[src/rtl/xm_pkg.sv]
// Shared types for the stray-op sequencer and its operations unit.
// Latency: n/a (types, constants and a helper only).
// Backpressure: n/a.
package xm_pkg;

    localparam int WORD_W     = 16;
    localparam int REG_ADDR_W = 3;

    typedef enum logic [1:0] {
        PASS_B = 2'd0,
        SWPB   = 2'd1,
        SXT    = 2'd2,
        PASS_A = 2'd3
    } stray_op_e;

    typedef enum logic [1:0] {
        IDLE  = 2'd0,
        FETCH = 2'd1,
        EXEC  = 2'd2,
        WB    = 2'd3
    } seq_state_e;

    // Only PASS_B works without a register operand.
    function automatic logic needs_fetch(input stray_op_e op);
        return op != PASS_B;
    endfunction

endpackage

[src/rtl/stray_op_unit.sv]
// Stray operations unit: pass-b, swap halves, sign-extend low half, pass-a.
// Latency: combinational.
// Backpressure: none; the result follows op/a/b directly.
// Ports: op (operation select), a (register operand), b (immediate operand), res (result).
module stray_op_unit
    import xm_pkg::*;
#(
    parameter int WORD = WORD_W
) (
    input  stray_op_e        op,
    input  logic [WORD-1:0]  a,
    input  logic [WORD-1:0]  b,
    output logic [WORD-1:0]  res
);

    localparam int HALF = WORD / 2;

    always_comb begin
        res = a;
        case (op)
            PASS_B:  res = b;
            SWPB:    res = {a[HALF-1:0], a[WORD-1:HALF]};
            SXT:     res = {{HALF{a[HALF-1]}}, a[HALF-1:0]};
            PASS_A:  res = a;
            default: res = a;
        endcase
    end

endmodule

[src/rtl/stray_op_sequencer.sv]
// Sequencer that reads a source register, runs the stray op unit and writes the result back.
// Latency: accept edge to write-back cycle is 1 cycle for PASS_B, 3 cycles for the other ops.
// Backpressure: cmd_ready is low while a command is in flight and whenever flush is high.
// Ports: cmd_* command handshake and fields, flush abort, rf_rd_* / rf_wr_* register-file
//        access, psw_* flag write, done pulse coincident with the register write.
module stray_op_sequencer
    import xm_pkg::*;
#(
    parameter int WORD     = WORD_W,
    parameter int REG_ADDR = REG_ADDR_W
) (
    input  logic                clk,
    input  logic                rst,
    input  logic                cmd_valid,
    output logic                cmd_ready,
    input  logic [1:0]          cmd_op,
    input  logic [REG_ADDR-1:0] cmd_src,
    input  logic [REG_ADDR-1:0] cmd_dst,
    input  logic [WORD-1:0]     cmd_imm,
    input  logic                cmd_psw,
    input  logic                flush,
    output logic                rf_rd_en,
    output logic [REG_ADDR-1:0] rf_rd_addr,
    input  logic [WORD-1:0]     rf_rd_data,
    output logic                rf_wr_en,
    output logic [REG_ADDR-1:0] rf_wr_addr,
    output logic [WORD-1:0]     rf_wr_data,
    output logic                psw_wr_en,
    output logic                psw_n,
    output logic                psw_z,
    output logic                done
);

    seq_state_e          state;
    logic                ready_q;
    stray_op_e           op_q;
    logic [REG_ADDR-1:0] dst_q;
    logic [WORD-1:0]     imm_q;
    logic                psw_q;
    logic [WORD-1:0]     res_q;
    logic                n_q;
    logic                z_q;

    logic                accept;
    logic [WORD-1:0]     unit_res;
    logic [WORD-1:0]     wb_res;
    logic                wb_n;
    logic                wb_z;

    // Operand a comes straight from the register file: read data is only
    // valid during EXEC, which is exactly when the result is registered.
    stray_op_unit #(.WORD(WORD)) u_unit (
        .op  (op_q),
        .a   (rf_rd_data),
        .b   (imm_q),
        .res (unit_res)
    );

    assign cmd_ready = ready_q & ~flush;
    assign accept    = cmd_valid & cmd_ready;

    // PASS_B skips EXEC, so its result never lands in res_q; it depends only
    // on the latched immediate and is therefore stable throughout WB.
    always_comb begin
        wb_res = res_q;
        wb_n   = n_q;
        wb_z   = z_q;
        if (op_q == PASS_B) begin
            wb_res = unit_res;
            wb_n   = unit_res[WORD-1];
            wb_z   = (unit_res == '0);
        end
    end

    always_ff @(posedge clk or posedge rst) begin
        if (rst) begin
            state      <= IDLE;
            ready_q    <= 1'b0;
            op_q       <= PASS_B;
            dst_q      <= '0;
            imm_q      <= '0;
            psw_q      <= 1'b0;
            res_q      <= '0;
            n_q        <= 1'b0;
            z_q        <= 1'b0;
            rf_rd_en   <= 1'b0;
            rf_rd_addr <= '0;
            rf_wr_en   <= 1'b0;
            rf_wr_addr <= '0;
            rf_wr_data <= '0;
            psw_wr_en  <= 1'b0;
            psw_n      <= 1'b0;
            psw_z      <= 1'b0;
            done       <= 1'b0;
        end else begin
            // Strobes and their qualifiers are single-cycle pulses.
            rf_rd_en   <= 1'b0;
            rf_rd_addr <= '0;
            rf_wr_en   <= 1'b0;
            rf_wr_addr <= '0;
            rf_wr_data <= '0;
            psw_wr_en  <= 1'b0;
            psw_n      <= 1'b0;
            psw_z      <= 1'b0;
            done       <= 1'b0;

            case (state)
                IDLE: begin
                    if (accept) begin
                        ready_q <= 1'b0;
                        op_q    <= stray_op_e'(cmd_op);
                        dst_q   <= cmd_dst;
                        imm_q   <= cmd_imm;
                        psw_q   <= cmd_psw;
                        if (needs_fetch(stray_op_e'(cmd_op))) begin
                            state      <= FETCH;
                            rf_rd_en   <= 1'b1;
                            rf_rd_addr <= cmd_src;
                        end else begin
                            state <= WB;
                        end
                    end else begin
                        // Also brings ready up on the first edge after reset.
                        ready_q <= 1'b1;
                    end
                end
                FETCH: begin
                    if (flush) begin
                        state   <= IDLE;
                        ready_q <= 1'b1;
                    end else begin
                        state <= EXEC;
                    end
                end
                EXEC: begin
                    if (flush) begin
                        state   <= IDLE;
                        ready_q <= 1'b1;
                    end else begin
                        res_q <= unit_res;
                        n_q   <= unit_res[WORD-1];
                        z_q   <= (unit_res == '0);
                        state <= WB;
                    end
                end
                WB: begin
                    // flush is deliberately ignored: the write is committed.
                    rf_wr_en   <= 1'b1;
                    rf_wr_addr <= dst_q;
                    rf_wr_data <= wb_res;
                    done       <= 1'b1;
                    psw_wr_en  <= psw_q;
                    psw_n      <= psw_q & wb_n;
                    psw_z      <= psw_q & wb_z;
                    state      <= IDLE;
                    ready_q    <= 1'b1;
                end
                default: begin
                    state   <= IDLE;
                    ready_q <= 1'b1;
                end
            endcase
        end
    end

endmodule

[config.mk]
export PLATFORM = asap7
export DESIGN_NAME = stray_op_sequencer
export DESIGN_NICKNAME = d
export VERILOG_FILES = /design/src/rtl/xm_pkg.sv /design/src/rtl/stray_op_unit.sv /design/src/rtl/stray_op_sequencer.sv
export SDC_FILE = /design/constraint.sdc
export NUM_CORES = 1
export LEC_CHECK = 0
export BUFFER_PORTS_ARGS = -buffer_cell BUFx2_ASAP7_75t_R
export CAP_MARGIN = 30
export CELL_PAD_IN_SITES_DETAIL_PLACEMENT = 0
export CELL_PAD_IN_SITES_GLOBAL_PLACEMENT = 1
export CORE_ASPECT_RATIO = 1.2
export CORE_MARGIN = 1.5
export CORE_UTILIZATION = 40
export CORNER = BC
export DETAILED_ROUTE_END_ITERATION = 16
export GPL_ROUTABILITY_DRIVEN = 0
export HOLD_SLACK_MARGIN = 6.0
export PLACE_DENSITY = 0.76
export SETUP_SLACK_MARGIN = 30.0
export SLEW_MARGIN = 40
export SYNTH_ARGS = -nofsm -noshare
export SYNTH_HDL_FRONTEND = slang
export SYNTH_SLANG_ARGS = --single-unit
[constraint.sdc]
# times in ps, capacitances in fF
create_clock -name clk -period 340 [get_ports clk]
set_input_delay 34 -clock clk [delete_from_list [all_inputs] [get_ports clk]]
set_output_delay 34 -clock clk [all_outputs]
set_load 1 [all_outputs]
=== Word level (Yosys, flattened, before mapping) ===
Cells that the tools add are included.

* Register bits: 70
* Input bits: 45
* Output and inout bits: 29
* Logic and storage cells: 61

* Equality and inequality tests: 8
* Muxes and demuxes: 24
* Bitwise gates (word level): 5
* Reductions and logical operators: 7

{| class="wikitable"
|+ Operators with widths
! operator !! count
|-
| $pmux W16 S4 || 1
|-
| $mux W16 || 2
|-
| $logic_not A16 Y1 || 1
|-
| $mux W3 || 4
|-
| $mux W1 || 11
|-
| $eq A2 B2 Y1 const B || 4
|-
| $mux W2 || 4
|-
| $pmux W2 S4 || 1
|-
| $and A1 B1 Y1 || 4
|-
| $eq A2 B1 Y1 const B || 2
|-
| $logic_not A2 Y1 || 2
|-
| $reduce_and A2 Y1 || 2
|-
| $pmux W1 S3 || 1
|-
| $ne A2 B1 Y1 const B || 1
|-
| $ne A2 B2 Y1 const B || 1
|-
| $reduce_bool A2 Y1 || 1
|-
| $reduce_or A2 Y1 || 1
|-
| $not A1 Y1 || 1
|}

=== Depth between registers and ports, before layout ===
Gate-level depths: netlist of run 1.

* Word-level depth: 6
* Depth in mapped cells: 9
* Mapped depth without buffers: 7

=== By module ===
From an unflattened synthesis of run 1, not the netlist that was laid out.

* Cell total of the unflattened synthesis: 369
* Area total of the unflattened synthesis: 51.832 um^2

{| class="wikitable"
|+ Modules (own cells, without submodules)
! module !! times used !! cells each !! area an instance (um^2) !! seq. area each (um^2)
|-
| stray_op_sequencer || 1 || 280 || 43.930 || 26.157
|-
| stray_op_unit || 1 || 89 || 7.902 || 0.000
|}

=== Worst setup path before layout of run 1 ===
No wires, ideal clock.

* Path type: reg-to-reg
* Start: register op_q[0]
* End: register z_q
* Arrival time: 183.8 ps
* Data required time: 324.8 ps
* Setup slack: 141.1 ps
* Cell stages (with the launch flop): 9
* Clock period less this slack: 198.9 ps
* Cell sequence: DFFASRHQNx1 > INVx2 > BUFx3 > OA211x2 > AO21x1 > AND4x1 > NAND3x1 > OR4x1 > AOI21x1

* Cells in the longest elaborated chain, start to end: 3

{| class="wikitable"
|+ Ends and longest elaborated chain
! item !! line !! source
|-
| from (decl) || stray_op_sequencer.sv:36 || <nowiki>stray_op_e op_q;</nowiki>
|-
| from (signal assigned) || stray_op_sequencer.sv:111 || <nowiki>op_q <= stray_op_e'(cmd_op);</nowiki>
|-
| $eq A2 B2 Y1 (tied with other cells) || stray_op_unit.sv:20 || <nowiki>case (op)</nowiki>
|-
| $pmux W16 S4 (*) || stray_op_unit.sv:20 ||
|-
| $logic_not A16 Y1 (*) || stray_op_sequencer.sv:142 || <nowiki>z_q <= (unit_res == '0);</nowiki>
|-
| to (signal assigned) || stray_op_sequencer.sv:142 ||
|-
| to (decl) || stray_op_sequencer.sv:42 || <nowiki>logic z_q;</nowiki>
|}

Every way passes the cells marked *; elsewhere a longest branch is shown, timed or not.
A chain may end at the register's enable or synchronous reset.

=== Worst setup path after layout of run 1 ===
Ends and elaborated chain as after synthesis.

==> metrics.log, run 1 <==
INFO  metric run_status = completed
INFO  metric max_frequency = 3820 MHz
INFO  metric synth.largest_area_cell = DFFASRHQNx1
INFO  metric post_layout_nets = approximately 570
INFO  metric wl_m2 = 408 um
INFO  metric routed-wl-m3 = between 500 and 600 um
INFO  metric postCtsResizedCells = 0
INFO  metric syn-instance-count = 365
INFO  metric clock_sinks = 69
INFO  metric asyncSetResetFlopFracSynth = 100%
INFO  metric critPathSlowestCell = DFFASRHQNx1
INFO  metric ir_worst_vdd = 4570 uV
INFO  metric post_synth_main_area_contributors = DFFASRHQNx1 (51%), AO21x1 (8.0%), OA211x2 (6.8%), NAND2x1 (6.6%), INVx1 (5.5%)
INFO  metric ctsRootBufferMaster = BUFx4
INFO  metric netlist_top_cells_count = DFFASRHQNx1 (69), INVx1 (65), AO21x1 (47)
INFO  metric critPathCaptureType = flip-flop
INFO  metric layout_worst_path_cycle_share = 77.0%
INFO  metric numCtsBuffers = 9
INFO  metric arrival = 294 ps
INFO  metric data_required_time_of_the_critical_path = 372 ps
INFO  metric power_density = 18,100 nW/um^2
INFO  metric worstMarginPinSlew = 98.7 ps
INFO  metric first_global_vias = 3,583
INFO  metric finalPower = 0.00117 W
INFO  metric max_slew_violation_count = 0
INFO  metric post_synth_num_cell_types = 26
INFO  metric gr-total-overflow = 0
INFO  metric drc_errors = 0
INFO  metric route.detailed.vias_per_inst = roughly 6.0
INFO  metric timing.critical_path.from_type = flip-flop
INFO  metric fin_crit = ~260 ps
INFO  metric drt_iter0_drc = approximately 120
INFO  metric drt_pass1_iterations = 2
INFO  metric clock_tree.htree_level_count = 3
INFO  metric path_cells = INVx2, OA211x2, AO21x1, AND4x1, NAND3x1, OR4x1, AOI21x1
INFO  metric core_area = 125 um^2
INFO  metric route.vias.total = 3,726
INFO  metric wl_m4 = 83 um
INFO  metric worstPathBufferInverterCount = 1
INFO  metric postSynthAreaPerCell = 0.141 um^2
INFO  metric rows = 45
INFO  metric ys_seq_area_share = between 50% and 60%
INFO  metric synth_top_cell_area_share = between 50% and 60%
INFO  metric starting_density = between 40% and 50%
INFO  metric clock_latency = 47 ps
INFO  metric synth_seq_cells = 69
INFO  metric tns = 0 ps
INFO  metric grt_first_pass_wirelength = approximately 1700 um
INFO  metric wire_per_inst = 1.75 um
INFO  metric post_layout_nonfiller_instances = just over 600
INFO  metric min-delay-path-class = primary input to flip-flop
INFO  metric ys_warn_count = 1
INFO  metric timing.max_slew.rel_slack = 69.2%
INFO  metric leakagePower = 29.9 nW
INFO  metric clkTransAtPathRegs = between 15 and 20 ps
INFO  metric cts_tree = built
INFO  metric skew = roughly 2.8 ps
INFO  metric syn_area = between 50 and 60 um^2
INFO  metric fp.dieArea = 205 um^2
INFO  metric ios = 74
INFO  metric cp_slowest_stage_delay = 80 ps
INFO  metric gr-usage-all-layers = approximately 6.6%
INFO  metric finalSetupViolations = 0
INFO  metric layout-drive-gt1-share = between 30% and 40%
INFO  metric antenna_left = 0
INFO  metric yosys_most_used_dff = DFFASRHQNx1
INFO  metric die_height = 15.4 um
INFO  metric grt_max_degree = 43
INFO  metric post-synth-top-count-cell = DFFASRHQNx1
INFO  metric timing.final.hold_violations = 0
INFO  metric crit_type = flip-flop to flip-flop
INFO  metric worstPathMaxFanout = 21
INFO  metric die_x = 13.3 um
INFO  metric post_cts.repair.setup_buffers = 0
INFO  metric post-place-cells = 580
INFO  metric cap_viol_max_count = 0
INFO  metric routed.top_layer = M5
INFO  metric post_detailed_routing_wire_length = around 1100 um
INFO  metric area_growth_syn_to_layout = 26.2%
INFO  metric place_hpwl = 864 um
INFO  metric port_buffer_cells = 73
INFO  metric family_of_cells_with_the_greatest_summed_delay_on_the_critical_path = flip-flops
INFO  metric grt_setup_unrepaired = false
INFO  metric antenna-diode-count = 0
INFO  metric holdWs = 9.09 ps
INFO  metric cts.path.max_buffers = 2
INFO  metric holdBufCountCts = 27
-- report_power, final --
group          leakage (nW)  internal, W  switching (W)
combinational          20.6     0.000241       0.000246
sequential             7.80     0.000381      0.0000643
clock                  1.54     0.000123       0.000115
-- final timing paths --
kind | from | end | slack [ps] | cells after the start
max | op_q[0] | z_q | 78 | 7
min reg2reg | res_q[1] | res_q[1] | 40 | 1
min | cmd_src[2] | rf_rd_addr[2] | 9 | 3
max in group asynchronous | rst | imm_q[15] | 262 | 4
min in group asynchronous | rst | rf_wr_data[2] | 14 | 3
max reg2reg | op_q[0] | z_q | 78 | 7
-- registers in the layout, summed over array words and instances, names as in the netlist, 2 cells and up --
name        cells
rf_wr_data     16
imm_q          16
rf_wr_addr      3
op_q            2
rf_rd_addr      3
res_q          16
dst_q           3
state           2
-- logic make-up after synthesis --
kind of cell    Yosys count  share of synthesized area [%]
buf+inv                  90                           9.75
other cells               1                         0.0853
compound gates          119                           24.2
flops                    69                           51.0
simple gates             86                           15.0
-- area by class of cell --
| type | instances | area, um^2 |
|---|---|---|
| clock buffer | 12 | 1.56 |
| clock inverter | 4 | 0.335 |
| timing repair buffer | 107 | 7.96 |
| tap | 90 | 2.62 |
| inverter | 67 | 2.97 |
| sequential | 69 | 26.2 |
| tie | 69 | 3.02 |
| multi-input combinational | 205 | 20.1 |
| fill | 704 | 60.6 |
-- stage by stage --
stage	setup WS (ps)	util, %	cell area [um^2]
final	78.2	51.7	64.7
after global routing	70.1	51.7	64.7
after CTS	81.3	51.7	64.7
after detailed placement	84.3	48.6	60.9
after global placement	87.5	48.6	60.9
after floorplan	141	-	54.3
-- tightest hold or removal path, cell delays in order --
cell,delay [ps]
BUFx2,10
BUFx2,12
AND2x2,13
-- layer usage --
metal	up-vias	global-route usage (%)
M1	1434	-
M2	2050	13.3
M3	190	13.7
M4	52	2.62
M5	0	2.34
M6	0	0
M7	-	0
-- placed cells by master, fill, tap and decap left out, types with 6 or more instances in the layout --
master | netlist | routed
AOI21x1 | 14 | 14
OA211x2 | 30 | 30
BUFx3 | 2 | 6
TIEHIx1 | 1 | 69
AO21x1 | 47 | 47
INVx1 | 65 | 64
NOR2x1 | 12 | 12
BUFx2 | 18 | 100
AND2x2 | 18 | 18
DFFASRHQNx1 | 69 | 69
BUFx4 | 0 | 9
OR3x1 | 6 | 6
OA21x2 | 22 | 22
NAND2x1 | 39 | 39
No activity file was read; power rests on OpenSTA's default activity.
==> run 2, diff against run 1 <==
PLACE_DENSITY = 0.79   (was 0.76)
clock period = 228 ps   (was 340 ps; I/O delays follow)
==> run 2 against run 1 <==
- first-iteration DRC count down 27%
- critical path depth rose by 1
- routed wire length rose by 3.7%
- core utilization increased by 3.1 points
- maximum frequency increased by 23%
- non-clock buffer count increased by 42
- die area stayed put
- setup slack got worse by 62 ps
- sequential share of layout area down 2.3 points
- global-route usage up 0.23 points
- design area increased by 6.0%
- clock skew is 0.41 ps higher
- largest power group unchanged
==> metrics.log, run 2 (synthesized netlist as in run 1, its figures left out) <==
INFO  metric grt_max_degree = 41
INFO  metric clock_sinks = 69
INFO  metric layout.core_utilization = 54.8%
INFO  metric die_height = 15.4 um
INFO  metric reg2reg_to = psw_z
INFO  metric timing.final.hold_violations = 0
INFO  metric area_growth_syn_to_layout = 33.8%
INFO  metric most-common-layout-cells = BUFx2 (130), DFFASRHQNx1 (69), TIEHIx1 (69)
INFO  metric numCtsBuffers = 9
INFO  metric power_density = 27,000 nW/um^2
INFO  metric ios = 74
INFO  metric post_layout_nets = approximately 600
INFO  metric starting_density = roughly two fifths
INFO  metric drt_pass1_iterations = 2
INFO  metric mostFrequentLayoutCell = BUFx2
INFO  metric gr-usage-all-layers = between 6 and 7%
INFO  metric gr-total-overflow = 0
INFO  metric data_required_time_of_the_critical_path = 260 ps
INFO  metric drc_errors = 0
INFO  metric arrival = roughly 240 ps
INFO  metric layout-drive-gt1-share = 42.3%
INFO  metric cts_tree = built
INFO  metric ctsRootBufferMaster = BUFx4
INFO  metric layout_worst_path_cycle_share = 93.0%
INFO  metric antenna-diode-count = 0
INFO  metric drt_iter0_drc = 85
INFO  metric critPathCaptureType = flip-flop
INFO  metric grt_setup_unrepaired = true
INFO  metric critPathLaunch = op_q[1]
INFO  metric run_status = completed
INFO  metric grt_first_pass_wirelength = 1800 um
INFO  metric layout.cell_area.non_filler = between 60 and 70 um^2
INFO  metric route.detailed.vias_per_inst = 5.84
INFO  metric routed-wl-m3 = approximately 600 um
INFO  metric place_hpwl = 856 um
INFO  metric crit_type = flip-flop to flip-flop
INFO  metric cap_viol_max_count = 0
INFO  metric ir_worst_vdd = 5590 uV
INFO  metric wire_per_inst = about 1.7 um
INFO  metric skew = 3.21 ps
INFO  metric timing.max_slew.rel_slack = 69.2%
INFO  metric endpoint = psw_z
INFO  metric crit-reg2reg-launch = op_q[1]
INFO  metric min-delay-path-class = primary input to async pin
INFO  metric leakagePower = about 33 nW
INFO  metric wl_m4 = about 96 um
INFO  metric top_registers = imm_q x16, res_q x16, rf_wr_data x16
INFO  metric max_frequency = 4710 MHz
INFO  metric fp.dieArea = 205 um^2
INFO  metric timing.critical_path.from_type = flip-flop
INFO  metric n_fill_cell = 693
INFO  metric routed.top_layer = M5
INFO  metric clkTransAtPathRegs = roughly 16 ps
INFO  metric clock_tree.htree_level_count = 3
INFO  metric detailed_place.area = 61.3 um^2
INFO  metric max_slew_violation_count = 0
INFO  metric die_x = 13.3 um
INFO  metric cts.path.max_buffers = 2
INFO  metric rows = 45
INFO  metric wl_m2 = roughly 380 um
INFO  metric worstMarginPinSlew = between 90 and 100 ps
INFO  metric fin_crit = ~210 ps
INFO  metric post_detailed_routing_wire_length = 1130 um
INFO  metric timing.reg2reg.worst_path_depth = 8
INFO  metric clock_latency = about 47 ps
INFO  metric tns = 0 ps
INFO  metric r2r_slack = 16 ps
INFO  metric finalSetupViolations = 0
INFO  metric port_buffer_cells = 73
INFO  metric route.vias.total = 3,882
INFO  metric worstPathMaxFanout = 7
INFO  metric first_global_vias = 3,774
INFO  metric core_area = 125 um^2
INFO  metric antenna_left = 0
==> run 2: through the flow <==
step           hold slack [ps]  setup WS (ps)  cells  power, W
2_1_floorplan             24.1           30.2    433   0.00132
3_3_place_gp              37.1           21.6    583   0.00139
3_5_place_dp              37.3           19.7    583   0.00140
4_1_cts                   6.48           20.0    664   0.00185
5_1_grt                   6.12           10.9    665   0.00192
6_report                  7.19           15.8    665   0.00185
==> run 2: area by class of cell <==
type                       instances  area, um^2  share of cell area (%)
sequential                        69        26.2                    38.1
multi-input combinational        205        20.1                    29.3
timing repair buffer             149        11.6                    16.9
tie                               69        3.02                    4.40
inverter                          67        2.97                    4.33
tap                               90        2.62                    3.82
clock buffer                      15        2.04                    2.97
clock inverter                     1      0.0875                   0.127
==> run 2: critical path, stage by stage, from the launching register on <==
cell and delay (ps):
DFFASRHQNx1 52, BUFx10 25, NOR2x2 14, AO21x1 14, AO21x1 16, AND4x1 26, NAND3x1 8, OR4x1 29
AOI21x1 10
==> run 2: what timing repair did <==
action                                  in CTS  in global routing
gates resized for setup                      5                  1
hold buffers                                55                  1
endpoints found under the setup margin       2                  2
endpoints found under the hold margin       59                  1
setup buffers                                8                  0
gates cloned                                 2                  0
pin swaps                                    0                  1
==> run 2: layer usage <==
metal  global-route usage, %  vias up
M4                      2.28       58
M5                      3.28        0
M2                      13.2     2079
M3                      14.3      227
M1                         -     1518
M6                         0        0
M7                         0        -
==> run 2: where the power goes <==
part	internal [W]	total (W)	switching (W)
Combinational	0.000421	0.000811	0.000389
Clock	0.000229	0.000388	0.000159
Sequential	0.000568	0.000656	0.0000883
Total	0.00122	0.00185	0.000637
==> run 2: worst min path at each step <==
stage	startpoint	to	slack, ps	cells after the start
after floorplan	flush	ready_q	24	1
after global placement	cmd_src[0]	rf_rd_addr[0]	37	2
after detailed placement	cmd_src[0]	rf_rd_addr[0]	37	2
after CTS	rf_rd_data[6]	res_q[6]	6	4
after global routing	rf_rd_data[4]	res_q[4]	6	4
final	rst	rf_wr_data[9]	7	3
